File: src/rtl/audio_pkg.sv
// Shared definitions for the audio frame sequencer: sample width and the
// sequencer state encoding.
package audio_pkg;

    localparam int AUDIO_DATA_W = 24;

    typedef enum logic [2:0] {
        ST_IDLE    = 3'd0,
        ST_CAPTURE = 3'd1,
        ST_ISSUE_L = 3'd2,
        ST_WAIT_L  = 3'd3,
        ST_ISSUE_R = 3'd4,
        ST_WAIT_R  = 3'd5,
        ST_OUTPUT  = 3'd6
    } audio_seq_state_t;

endpackage

File: src/rtl/audio_filter_sequencer.sv
// Captures stereo frames from the CODEC, time-multiplexes one shared FIR filter
// across left then right, and returns the (muted until primed) pair to the CODEC.
module audio_filter_sequencer
    import audio_pkg::*;
#(
    parameter int DATA_W   = AUDIO_DATA_W,
    parameter int LOG_N    = 3,
    parameter int FILT_LAT = 1
) (
    input  logic              clk,
    input  logic              reset,
    input  logic              read_ready,
    input  logic [DATA_W-1:0] left_in,
    input  logic [DATA_W-1:0] right_in,
    output logic              read,
    input  logic              write_ready,
    output logic              write,
    output logic [DATA_W-1:0] left_out,
    output logic [DATA_W-1:0] right_out,
    input  logic              bypass,
    output logic              filt_en,
    output logic              filt_chan,
    output logic [DATA_W-1:0] filt_in,
    input  logic [DATA_W-1:0] filt_out,
    output logic              primed,
    output logic              busy
);

    localparam int                CNT_W     = (FILT_LAT > 1) ? $clog2(FILT_LAT) : 1;
    localparam logic [CNT_W-1:0]  LAT_LOAD  = CNT_W'(FILT_LAT - 1);
    localparam logic [CNT_W-1:0]  LAT_ONE   = CNT_W'(1);
    localparam logic [CNT_W-1:0]  LAT_ZERO  = CNT_W'(0);
    localparam logic [LOG_N:0]    PRIME_CNT = {1'b1, {LOG_N{1'b0}}};
    localparam logic [LOG_N:0]    FRAME_ONE = (LOG_N+1)'(1);
    localparam logic [DATA_W-1:0] ZERO_SMP  = {DATA_W{1'b0}};

    audio_seq_state_t  state_r, state_s;
    logic [CNT_W-1:0]  lat_cnt_r;
    logic [DATA_W-1:0] left_lat_r, right_lat_r, left_res_r;
    logic [DATA_W-1:0] left_out_r, right_out_r;
    logic              bypass_lat_r;
    logic [LOG_N:0]    frame_cnt_r;
    logic              lat_done_s;
    logic              write_s;
    logic              load_out_s;
    logic              primed_s;

    assign lat_done_s = (lat_cnt_r == LAT_ZERO);
    assign primed_s   = (frame_cnt_r == PRIME_CNT);
    assign primed     = primed_s;
    assign busy       = (state_r != ST_IDLE);
    assign write      = write_s;
    assign left_out   = left_out_r;
    assign right_out  = right_out_r;

    // Next-state decode and per-state strobes to the CODEC and the filter
    always_comb begin
        state_s    = state_r;
        read       = 1'b0;
        filt_en    = 1'b0;
        filt_chan  = 1'b0;
        filt_in    = ZERO_SMP;
        write_s    = 1'b0;
        load_out_s = 1'b0;
        case (state_r)
            ST_IDLE: begin
                if (read_ready) begin
                    state_s = ST_CAPTURE;
                end else begin
                    state_s = ST_IDLE;
                end
            end
            ST_CAPTURE: begin
                read    = 1'b1;
                state_s = ST_ISSUE_L;
            end
            ST_ISSUE_L: begin
                filt_en = 1'b1;
                filt_in = left_lat_r;
                state_s = ST_WAIT_L;
            end
            ST_WAIT_L: begin
                if (lat_done_s) begin
                    state_s = ST_ISSUE_R;
                end else begin
                    state_s = ST_WAIT_L;
                end
            end
            ST_ISSUE_R: begin
                filt_en   = 1'b1;
                filt_chan = 1'b1;
                filt_in   = right_lat_r;
                state_s   = ST_WAIT_R;
            end
            ST_WAIT_R: begin
                if (lat_done_s) begin
                    state_s    = ST_OUTPUT;
                    load_out_s = 1'b1;
                end else begin
                    state_s = ST_WAIT_R;
                end
            end
            ST_OUTPUT: begin
                if (write_ready) begin
                    write_s = 1'b1;
                    state_s = ST_IDLE;
                end else begin
                    state_s = ST_OUTPUT;
                end
            end
            default: begin
                state_s = ST_IDLE;
            end
        endcase
    end

    // State register and filter-latency down-counter
    always_ff @(posedge clk) begin
        if (reset) begin
            state_r   <= ST_IDLE;
            lat_cnt_r <= LAT_ZERO;
        end else begin
            state_r <= state_s;
            if (state_r == ST_ISSUE_L || state_r == ST_ISSUE_R) begin
                lat_cnt_r <= LAT_LOAD;
            end else if (!lat_done_s) begin
                lat_cnt_r <= lat_cnt_r - LAT_ONE;
            end
        end
    end

    // Frame capture, filter result capture and output sample registers
    always_ff @(posedge clk) begin
        if (reset) begin
            left_lat_r   <= ZERO_SMP;
            right_lat_r  <= ZERO_SMP;
            bypass_lat_r <= 1'b0;
            left_res_r   <= ZERO_SMP;
            left_out_r   <= ZERO_SMP;
            right_out_r  <= ZERO_SMP;
        end else begin
            if (read) begin
                left_lat_r   <= left_in;
                right_lat_r  <= right_in;
                bypass_lat_r <= bypass;
            end
            if (state_r == ST_WAIT_L && lat_done_s) begin
                left_res_r <= filt_out;
            end
            // Right result is taken straight from the filter on the entry edge
            if (load_out_s) begin
                if (!primed_s) begin
                    left_out_r  <= ZERO_SMP;
                    right_out_r <= ZERO_SMP;
                end else if (bypass_lat_r) begin
                    left_out_r  <= left_lat_r;
                    right_out_r <= right_lat_r;
                end else begin
                    left_out_r  <= left_res_r;
                    right_out_r <= filt_out;
                end
            end
        end
    end

    // Saturating count of written frames; output stays muted until it fills
    always_ff @(posedge clk) begin
        if (reset) begin
            frame_cnt_r <= {(LOG_N+1){1'b0}};
        end else if (write_s && !primed_s) begin
            frame_cnt_r <= frame_cnt_r + FRAME_ONE;
        end
    end

endmodule

File: config.mk
export PLATFORM = ihp-sg13g2
export DESIGN_NAME = audio_filter_sequencer
export DESIGN_NICKNAME = d
export VERILOG_FILES = /design/src/rtl/audio_pkg.sv /design/src/rtl/audio_filter_sequencer.sv
export SDC_FILE = /design/constraint.sdc
export NUM_CORES = 1
export LEC_CHECK = 0
export ABC_AREA = 1
export CAP_MARGIN = 20
export CORE_MARGIN = 25
export CORE_UTILIZATION = 57
export CTS_CLUSTER_SIZE = 8
export DETAILED_ROUTE_END_ITERATION = 8
export DONT_BUFFER_PORTS = 1
export PLACE_DENSITY = 0.89
export SLEW_MARGIN = 10
export SYNTH_ARGS = -nofsm -noshare
export SYNTH_HDL_FRONTEND = slang
export SYNTH_SLANG_ARGS = --single-unit
File: constraint.sdc
create_clock -name clk -period 1 [get_ports clk]
set_clock_uncertainty 0.15 [all_clocks]
set_input_delay 0.15 -clock clk [delete_from_list [all_inputs] [get_ports clk]]
set_output_delay 0.15 -clock clk [all_outputs]
set_load 0.05 [all_outputs]
==> flow_summary.toml, run 1 <==
[synthesis]
synthCells = 857
synth.top_cell.area_share = 0.5009
syn_area_um2 = 12620
yosys.cell_types.count = 24
avgSynthCellArea_um2 = 14.72
synth_seq_cells = 129
yosys-top-cells-area = "dfrbpq_1 50%, nand2_1 11%, o21ai_1 8.9%"
seq_area_frac_synth = 0.5009
ys_warn_count = 1
synth_top_area_cell = "dfrbpq_1"

[outcome]
stop_stage = "global routing"
stop_error = "[ERROR DPL-0038] Utilization greater than 100%, impossible to legalize"
status = "did not finish"

[floorplanning]
die_h_um = 198.8
initial_core_util = 0.5921
die_x_um = 198.8
rows = 38
io_pins = 155

[place]
portBuffers = 0
dp_hpwl_mm = 25.79
gp_congestion = 0.5322
pre_cts_slack_ns = -0.2275

[clock_network]
h-tree-depth = 5
clock-sinks = 129
clockBufferDepth = 3
cts-root-buf = "buf_8"
cts_buffers = 49

[global_routing]
grt_max_degree = 25

[timing]
endpoint_type = "primary output"
crit_endpoint = "filt_in[3]"
-- per-stage QoR --
step | cells | instance area (um^2) | setup TNS, ns | utilization
3_3_place_gp | 1139 | 15520 | -13.81 | 0.7287
2_1_floorplan | 985 | 13800 | -7.487 | -
4_1_cts | 1320 | 20690 | -55.23 | 0.9710
3_5_place_dp | 1139 | 15520 | -22.18 | 0.7287
-- logic make-up after synthesis --
kind of cell | synth area share
other cells | 0.001151
compound gates | 0.1258
buf+inv | 0.1054
simple gates | 0.2666
flops | 0.5009
-- cells in the mapped netlist (all sizes together) --
cell type    n
nor2b        2
nand3        4
buf         62
nand2      227
tielo        1
inv         63
a21oi       51
nor3        30
dfrbpq     129
nor2       160
tiehi        1
o21ai      124
nand2b       3
-- repair_timing --
action,in CTS
pin swaps,59
setup endpoints to repair,206
gates resized for setup,261
setup buffers,62
hold endpoints to repair,106
hold buffers,82
==> run 2, diff against run 1 <==
--- a/config.mk
+++ b/config.mk
@@ -8,11 +8,10 @@
 export ABC_AREA = 1
 export CAP_MARGIN = 20
 export CORE_MARGIN = 25
-export CORE_UTILIZATION = 57
-export CTS_CLUSTER_SIZE = 8
+export CORE_UTILIZATION = 40
 export DETAILED_ROUTE_END_ITERATION = 8
 export DONT_BUFFER_PORTS = 1
-export PLACE_DENSITY = 0.89
+export PLACE_DENSITY_LB_ADDON = 0.15
 export SLEW_MARGIN = 10
 export SYNTH_ARGS = -nofsm -noshare
 export SYNTH_HDL_FRONTEND = slang
==> constraint.sdc (replaced) <==
create_clock -name clk -period 1.3 [get_ports clk]
set_clock_uncertainty 0.15 [all_clocks]
set_input_delay 0.195 -clock clk [delete_from_list [all_inputs] [get_ports clk]]
set_output_delay 0.195 -clock clk [all_outputs]
set_load 0.05 [all_outputs]
==> run 2 against run 1 <==
Synthesized area unchanged; the flow now finishes, with violations (max-fanout violations, negative setup slack); synthesized cell count unchanged.
==> flow_summary.toml, run 2 <==
[global_routing]
grt_pass1_wl_mm = 46.11
grt_max_degree = 25
grt-ovfl-total = 0
antenna_found_initial = 0
grt_pass1_vias = 6608
grtUsageTotal = 0.07972

[synthesis]
syn_area_um2 = 12620
synthTopCellsByCount = "193 x nand2_1, 147 x nor2_1, 129 x dfrbpq_1"
seq_area_frac_synth = 0.5009
synthCells = 857
synth.top_cell.area_share = 0.5009
synth_seq_cells = 129
yosys-top-cells-area = "dfrbpq_1 50%, nand2_1 11%, o21ai_1 8.9%"
avgSynthCellArea_um2 = 14.72
yosys.cell_types.count = 24
synth.most_common_cell = "nand2_1"
synth_top_area_cell = "dfrbpq_1"
synthFlopType = "dfrbpq_1"
ys_warn_count = 1

[floorplanning]
rows = 46
io_pins = 155
num_tap_cells = 0
coreArea_um2 = 30800
initial_core_util = 0.4096
die_h_um = 227.6
die_x_um = 227.6
die-area_um2 = 51800

[flow_run]
maxCapViolations = 0

[layout]
area_growth_pct = 44.23
multi_input_area_um2 = 5039
drive_above_1_share = 0.2032
stdcell_count = 1235
final_cell_area_um2 = 18190
seqCellArea_um2 = 6329
final_cell_mix = "177 x nand2_1, 139 x nor2_1, 129 x tiehi, 124 x o21ai_1, 124 x dfrbpq_1"
nFillCells = 1674
fin_util = 0.5908
final_common_cell = "nand2_1"
nets = 1313
antennaDiodeCount = 0

[drt]
wl_per_cell_um = 25.22
wirelength_mm = 31.15
vias = 6279
dr.pass1.iters = 4
routed_via_density = 5.084
drt_iter0_markers = 335
antenna_left = 0
drc = 0

[clock_network]
clock-sinks = 129
worstSkewPairLatency_ns = 0.37
cts_buffers = 49
h-tree-depth = 5
clockBufferDepth = 3
cts_tree = "built"
cts-root-buf = "buf_8"
cts.reportedPaths.clkPinSlew_ns = 0.03

[timing]
whs_ns = 0.03232
tightest_slew_ns = 0.2980
hold_viol = 0
slew_headroom = 0.8812
rsz0062_at_grt = "yes"
setup_slack_ns = -0.2592
period_minus_slack_ns = 1.559
fmax_mhz = 641.4
finalSetupViolCount = 48
drv_slew = 0
drv_fanout = 1
finalCritPeriodShare = 1.199
totalNegativeSetupSlack_ns = -6.388

[worst_hold_path]
hp-class = "in2reg"
hp-start = "write_ready"
hold_depth = 4
min_to = "frame_cnt_r[2]"

[outcome]
violations = "max-fanout violations, negative setup slack"
status = "finished, violations left"

[pwr]
power_density_nw_per_um2 = 691.8
p_leak_nw = 934.1
power_mw = 12.59
irDropWorstVdd_uv = 15920

[worst_setup_path]
cp-start-kind = "flop"
reg2reg_depth = 13
critPathArrivalTime_ns = 1.21
reg2reg_setup_slack_ns = -0.08
crit_path_end_kind = "output port"
cp.required_ns = 0.95
r2r-start = "state_r[0]"
critPathKind = "reg2out"
cp_max_fo = 8
rr_endpoint = "state_r[1]"

[place]
pre_cts_slack_ns = 0.03442
placement.cell_area_um2 = 14360
dp.cells = 1065
gp_congestion = 0.5210
portBuffers = 0
dp_hpwl_mm = 23.49
run 2: cell counts after synthesis:
No cell type changed its count.
run 2: critical path, stage by stage, from the launching register on:
cell      delay, ns
dfrbpq_2       0.20
inv_4          0.03
nor3_2         0.09
inv_2          0.08
buf_8          0.10
buf_16         0.08
o21ai_1        0.13
buf_8          0.13
run 2: repair_timing:
item,CTS,global route
setup buffers,36,10
cloned,0,0
hold buffers,78,0
pin swaps,8,16
hold endpoints to repair,100,0
endpoints found under the setup margin,30,151
gates resized for setup,67,57
run 2: routing by layer:
layer	track usage	vias to the layer above	wire length, um
Metal1	-	3444	-
Metal2	0.1838	2768	16030
Metal3	0.1387	67	14710
Metal4	0.0007647	0	403
Metal5	0	-	0
run 2: worst max path at each step:
stage                    start             to  slack (ns)  cells past startpoint
floorplan           state_r[1]    filt_in[10]        0.01                      5
global placement    state_r[0]  right_out[16]        0.05                      7
detailed placement  state_r[0]  right_out[16]        0.03                      7
CTS                 state_r[1]     filt_in[8]       -0.27                      7
global route        state_r[1]     filt_in[8]       -0.36                      7
finish              state_r[1]     filt_in[8]       -0.26                      7
run 2: cell families after synthesis:
group	after synthesis	share of synthesized area
compound gates	175	0.1258
buf+inv	125	0.1054
other cells	2	0.001151
flops	129	0.5009
simple gates	426	0.2666
run 2: where the power goes:
group          switching [mW]  total, mW  internal [mW]
sequential             0.0964       5.87           5.78
clock                    1.49       5.14           3.64
combinational           0.869       1.58          0.706
total                    2.46       12.6           10.1
run 2: area by class of cell:
class	instances	share of cell area
Multi-Input combinational cell	601	0.2769
Timing Repair Buffer	262	0.2192
Inverter	63	0.02124
Tie cell	130	0.05185
Clock inverter	1	0.0002992
Clock buffer	49	0.08267
Sequential cell	129	0.3478
No activity file was read; power rests on OpenSTA's default activity.
==> run 3, diff against run 2 <==
--- a/config.mk
+++ b/config.mk
@@ -12,7 +12,7 @@
 export DETAILED_ROUTE_END_ITERATION = 8
 export DONT_BUFFER_PORTS = 1
 export PLACE_DENSITY_LB_ADDON = 0.15
-export SLEW_MARGIN = 10
+export REMOVE_ABC_BUFFERS = 1
 export SYNTH_ARGS = -nofsm -noshare
 export SYNTH_HDL_FRONTEND = slang
 export SYNTH_SLANG_ARGS = --single-unit
==> constraint.sdc (replaced) <==
create_clock -name clk -period 1.5 [get_ports clk]
set_clock_uncertainty 0.15 [all_clocks]
set_input_delay 0.225 -clock clk [delete_from_list [all_inputs] [get_ports clk]]
set_output_delay 0.225 -clock clk [all_outputs]
set_load 0.05 [all_outputs]
==> run 3 against run 2 <==
The run still ends with max-fanout violations, negative setup slack unresolved; global-route usage down 0.29 points; clock power down 14%; worst setup slack better by 0.14 ns; final cell count down 3.1%; first-iteration DRC count down 23%; routed wire length down 5.0%; total power down 15%; sequential power down 13%; non-clock buffer count down 38; sequential share of layout area up 1.9 points; combinational power down 25%; via count down 1.7%.
==> flow_summary.toml, run 3 (synthesized netlist as in run 2, its figures left out) <==
[layout]
seqCellArea_um2 = 6329
final_cell_area_um2 = 17230
stdcell_count = 1197
area_growth_pct = 36.60
final_common_cell = "nand2_1"
final_cell_mix = "193 x nand2_1, 145 x nor2_1, 129 x tiehi, 124 x o21ai_1, 124 x dfrbpq_1"
drive_above_1_share = 0.1579
antennaDiodeCount = 0
nets = 1275
nFillCells = 1747
multi_input_area_um2 = 4959
fin_util = 0.5596

[place]
portBuffers = 0
placement.cell_area_um2 = 14120
dp.cells = 1054
gp_congestion = 0.5258
pre_cts_slack_ns = 0.04924
dp_hpwl_mm = 22.36

[global_routing]
grt_busiest_layer = "Metal2"
globalRoutemetal3Util = 0.1306
grt_max_degree = 25
metal4_usage = 0
grtUsageTotal = 0.07684
grt-ovfl-total = 0
grt_pass1_vias = 6446
grt_use_metal2 = 0.1818
antenna_found_initial = 0
grt_pass1_wl_mm = 44.74

[clock_network]
cts_buffers = 49
h-tree-depth = 5
cts.reportedPaths.clkPinSlew_ns = 0.02
clockBufferDepth = 3
cts-root-buf = "buf_8"
cts_tree = "built"
clock-sinks = 129
worstSkewPairLatency_ns = 0.37

[worst_setup_path]
cp-start-kind = "flop"
cp.required_ns = 1.12
max_stage_delay_ns = 0.21
cpLargestDelayFamily = "buffers and inverters"
crit_path_top_delay_cell = "dfrbpq_2"
reg2reg_setup_slack_ns = 0.15
crit_cells = 5
path_cells = "nor3_2 > inv_4 > buf_16 > o21ai_1 > buf_8"
crit_buf_inv = 3
r2r-start = "state_r[1]"
reg2reg_depth = 10
rr_endpoint = "right_out[3]"
critPathArrivalTime_ns = 1.24
critPathKind = "reg2out"
cp_max_fo = 7
crit_path_end_kind = "output port"

[floorplanning]
coreArea_um2 = 30800
rows = 46
die-area_um2 = 51800
die_x_um = 227.6
num_tap_cells = 0
io_pins = 155
die_h_um = 227.6
initial_core_util = 0.4096

[worst_hold_path]
hp-start = "write_ready"
hold_depth = 4
min_to = "frame_cnt_r[0]"
hp-class = "in2reg"

[drt]
drt_iter0_markers = 257
wl_per_cell_um = 24.71
vias = 6170
drc = 0
antenna_left = 0
routed_via_density = 5.155
wirelength_mm = 29.57
dr.pass1.iters = 4

[pwr]
power_mw = 10.70
power_density_nw_per_um2 = 621.0
irDropWorstVdd_uv = 13070
p_leak_nw = 964.6

[flow_run]
maxCapViolations = 0

[timing]
drv_slew = 0
finalSetupViolCount = 25
period_minus_slack_ns = 1.615
slew_headroom = 0.8833
setup_slack_ns = -0.1150
tightest_slew_ns = 0.2927
fmax_mhz = 619.2
hold_viol = 0
drv_fanout = 1
totalNegativeSetupSlack_ns = -2.116
whs_ns = 0.05415
rsz0062_at_grt = "yes"
finalCritPeriodShare = 1.077

[outcome]
status = "finished, violations left"
violations = "max-fanout violations, negative setup slack"
## run 3: changes by cell type in the layout (fill, tap and decap cells not counted)
| cell | change |
|---|---|
| buf_16 | -6 |
| nor2_1 | +6 |
| buf_8 | -18 |
| inv_1 | +1 |
| nand2_1 | +16 |
| buf_4 | -4 |
| inv_4 | -1 |
| dlygate4sd3_1 | -2 |
| nand2_2 | -16 |
| buf_1 | +3 |
| inv_2 | +1 |
| nor2_2 | -6 |
| buf_2 | -11 |
| inv_8 | -1 |
## run 3: cell type report
class,count,share of cell area
multi-input cells,601,0.2877
repair buffers,224,0.1812
clock inverters,1,0.0003159
tie cells,130,0.05475
flip-flops and latches,129,0.3672
inverters,63,0.02148
clock buffers,49,0.08728
## run 3: worst reg2reg max path, stage delays in order (launching register included)
cell and delay [ns]:
dfrbpq_2 0.19, inv_4 0.03, nand2_2 0.06, buf_1 0.10, nor3_2 0.13, buf_8 0.13
buf_1 0.14, buf_2 0.15, nand2_1 0.07, nand2_1 0.04, nor2_1 0.04
## run 3: worst max-delay path by stage
stage / end / startpoint
2_1_floorplan: read / state_r[2]
3_3_place_gp: filt_in[4] / state_r[1]
3_5_place_dp: filt_in[4] / state_r[1]
4_1_cts: filt_in[4] / state_r[1]
5_1_grt: filt_in[10] / state_r[0]
6_report: filt_in[4] / state_r[0]
## run 3: what timing repair did
action	CTS	global route
setup buffers	8	5
cloned	0	0
hold endpoints to repair	100	0
resized for setup	27	16
setup endpoints to repair	30	30
hold buffers	76	0
pin swaps	5	5
## run 3: report_power, final
group	total (mW)	switching [mW]	internal, mW
sequential	5.09	0.0794	5.01
clock	4.43	1.27	3.16
combinational	1.18	0.701	0.481
total	10.7	2.06	8.65
## run 3: routing by layer
| layer | routed length, um | part of all wire | vias up |
|---|---|---|---|
| Metal4 | 228 | 0.0077 | 0 |
| Metal3 | 13840 | 0.47 | 52 |
| Metal5 | 0 | 0 | - |
| Metal2 | 15500 | 0.52 | 2752 |
| Metal1 | - | - | 3366 |
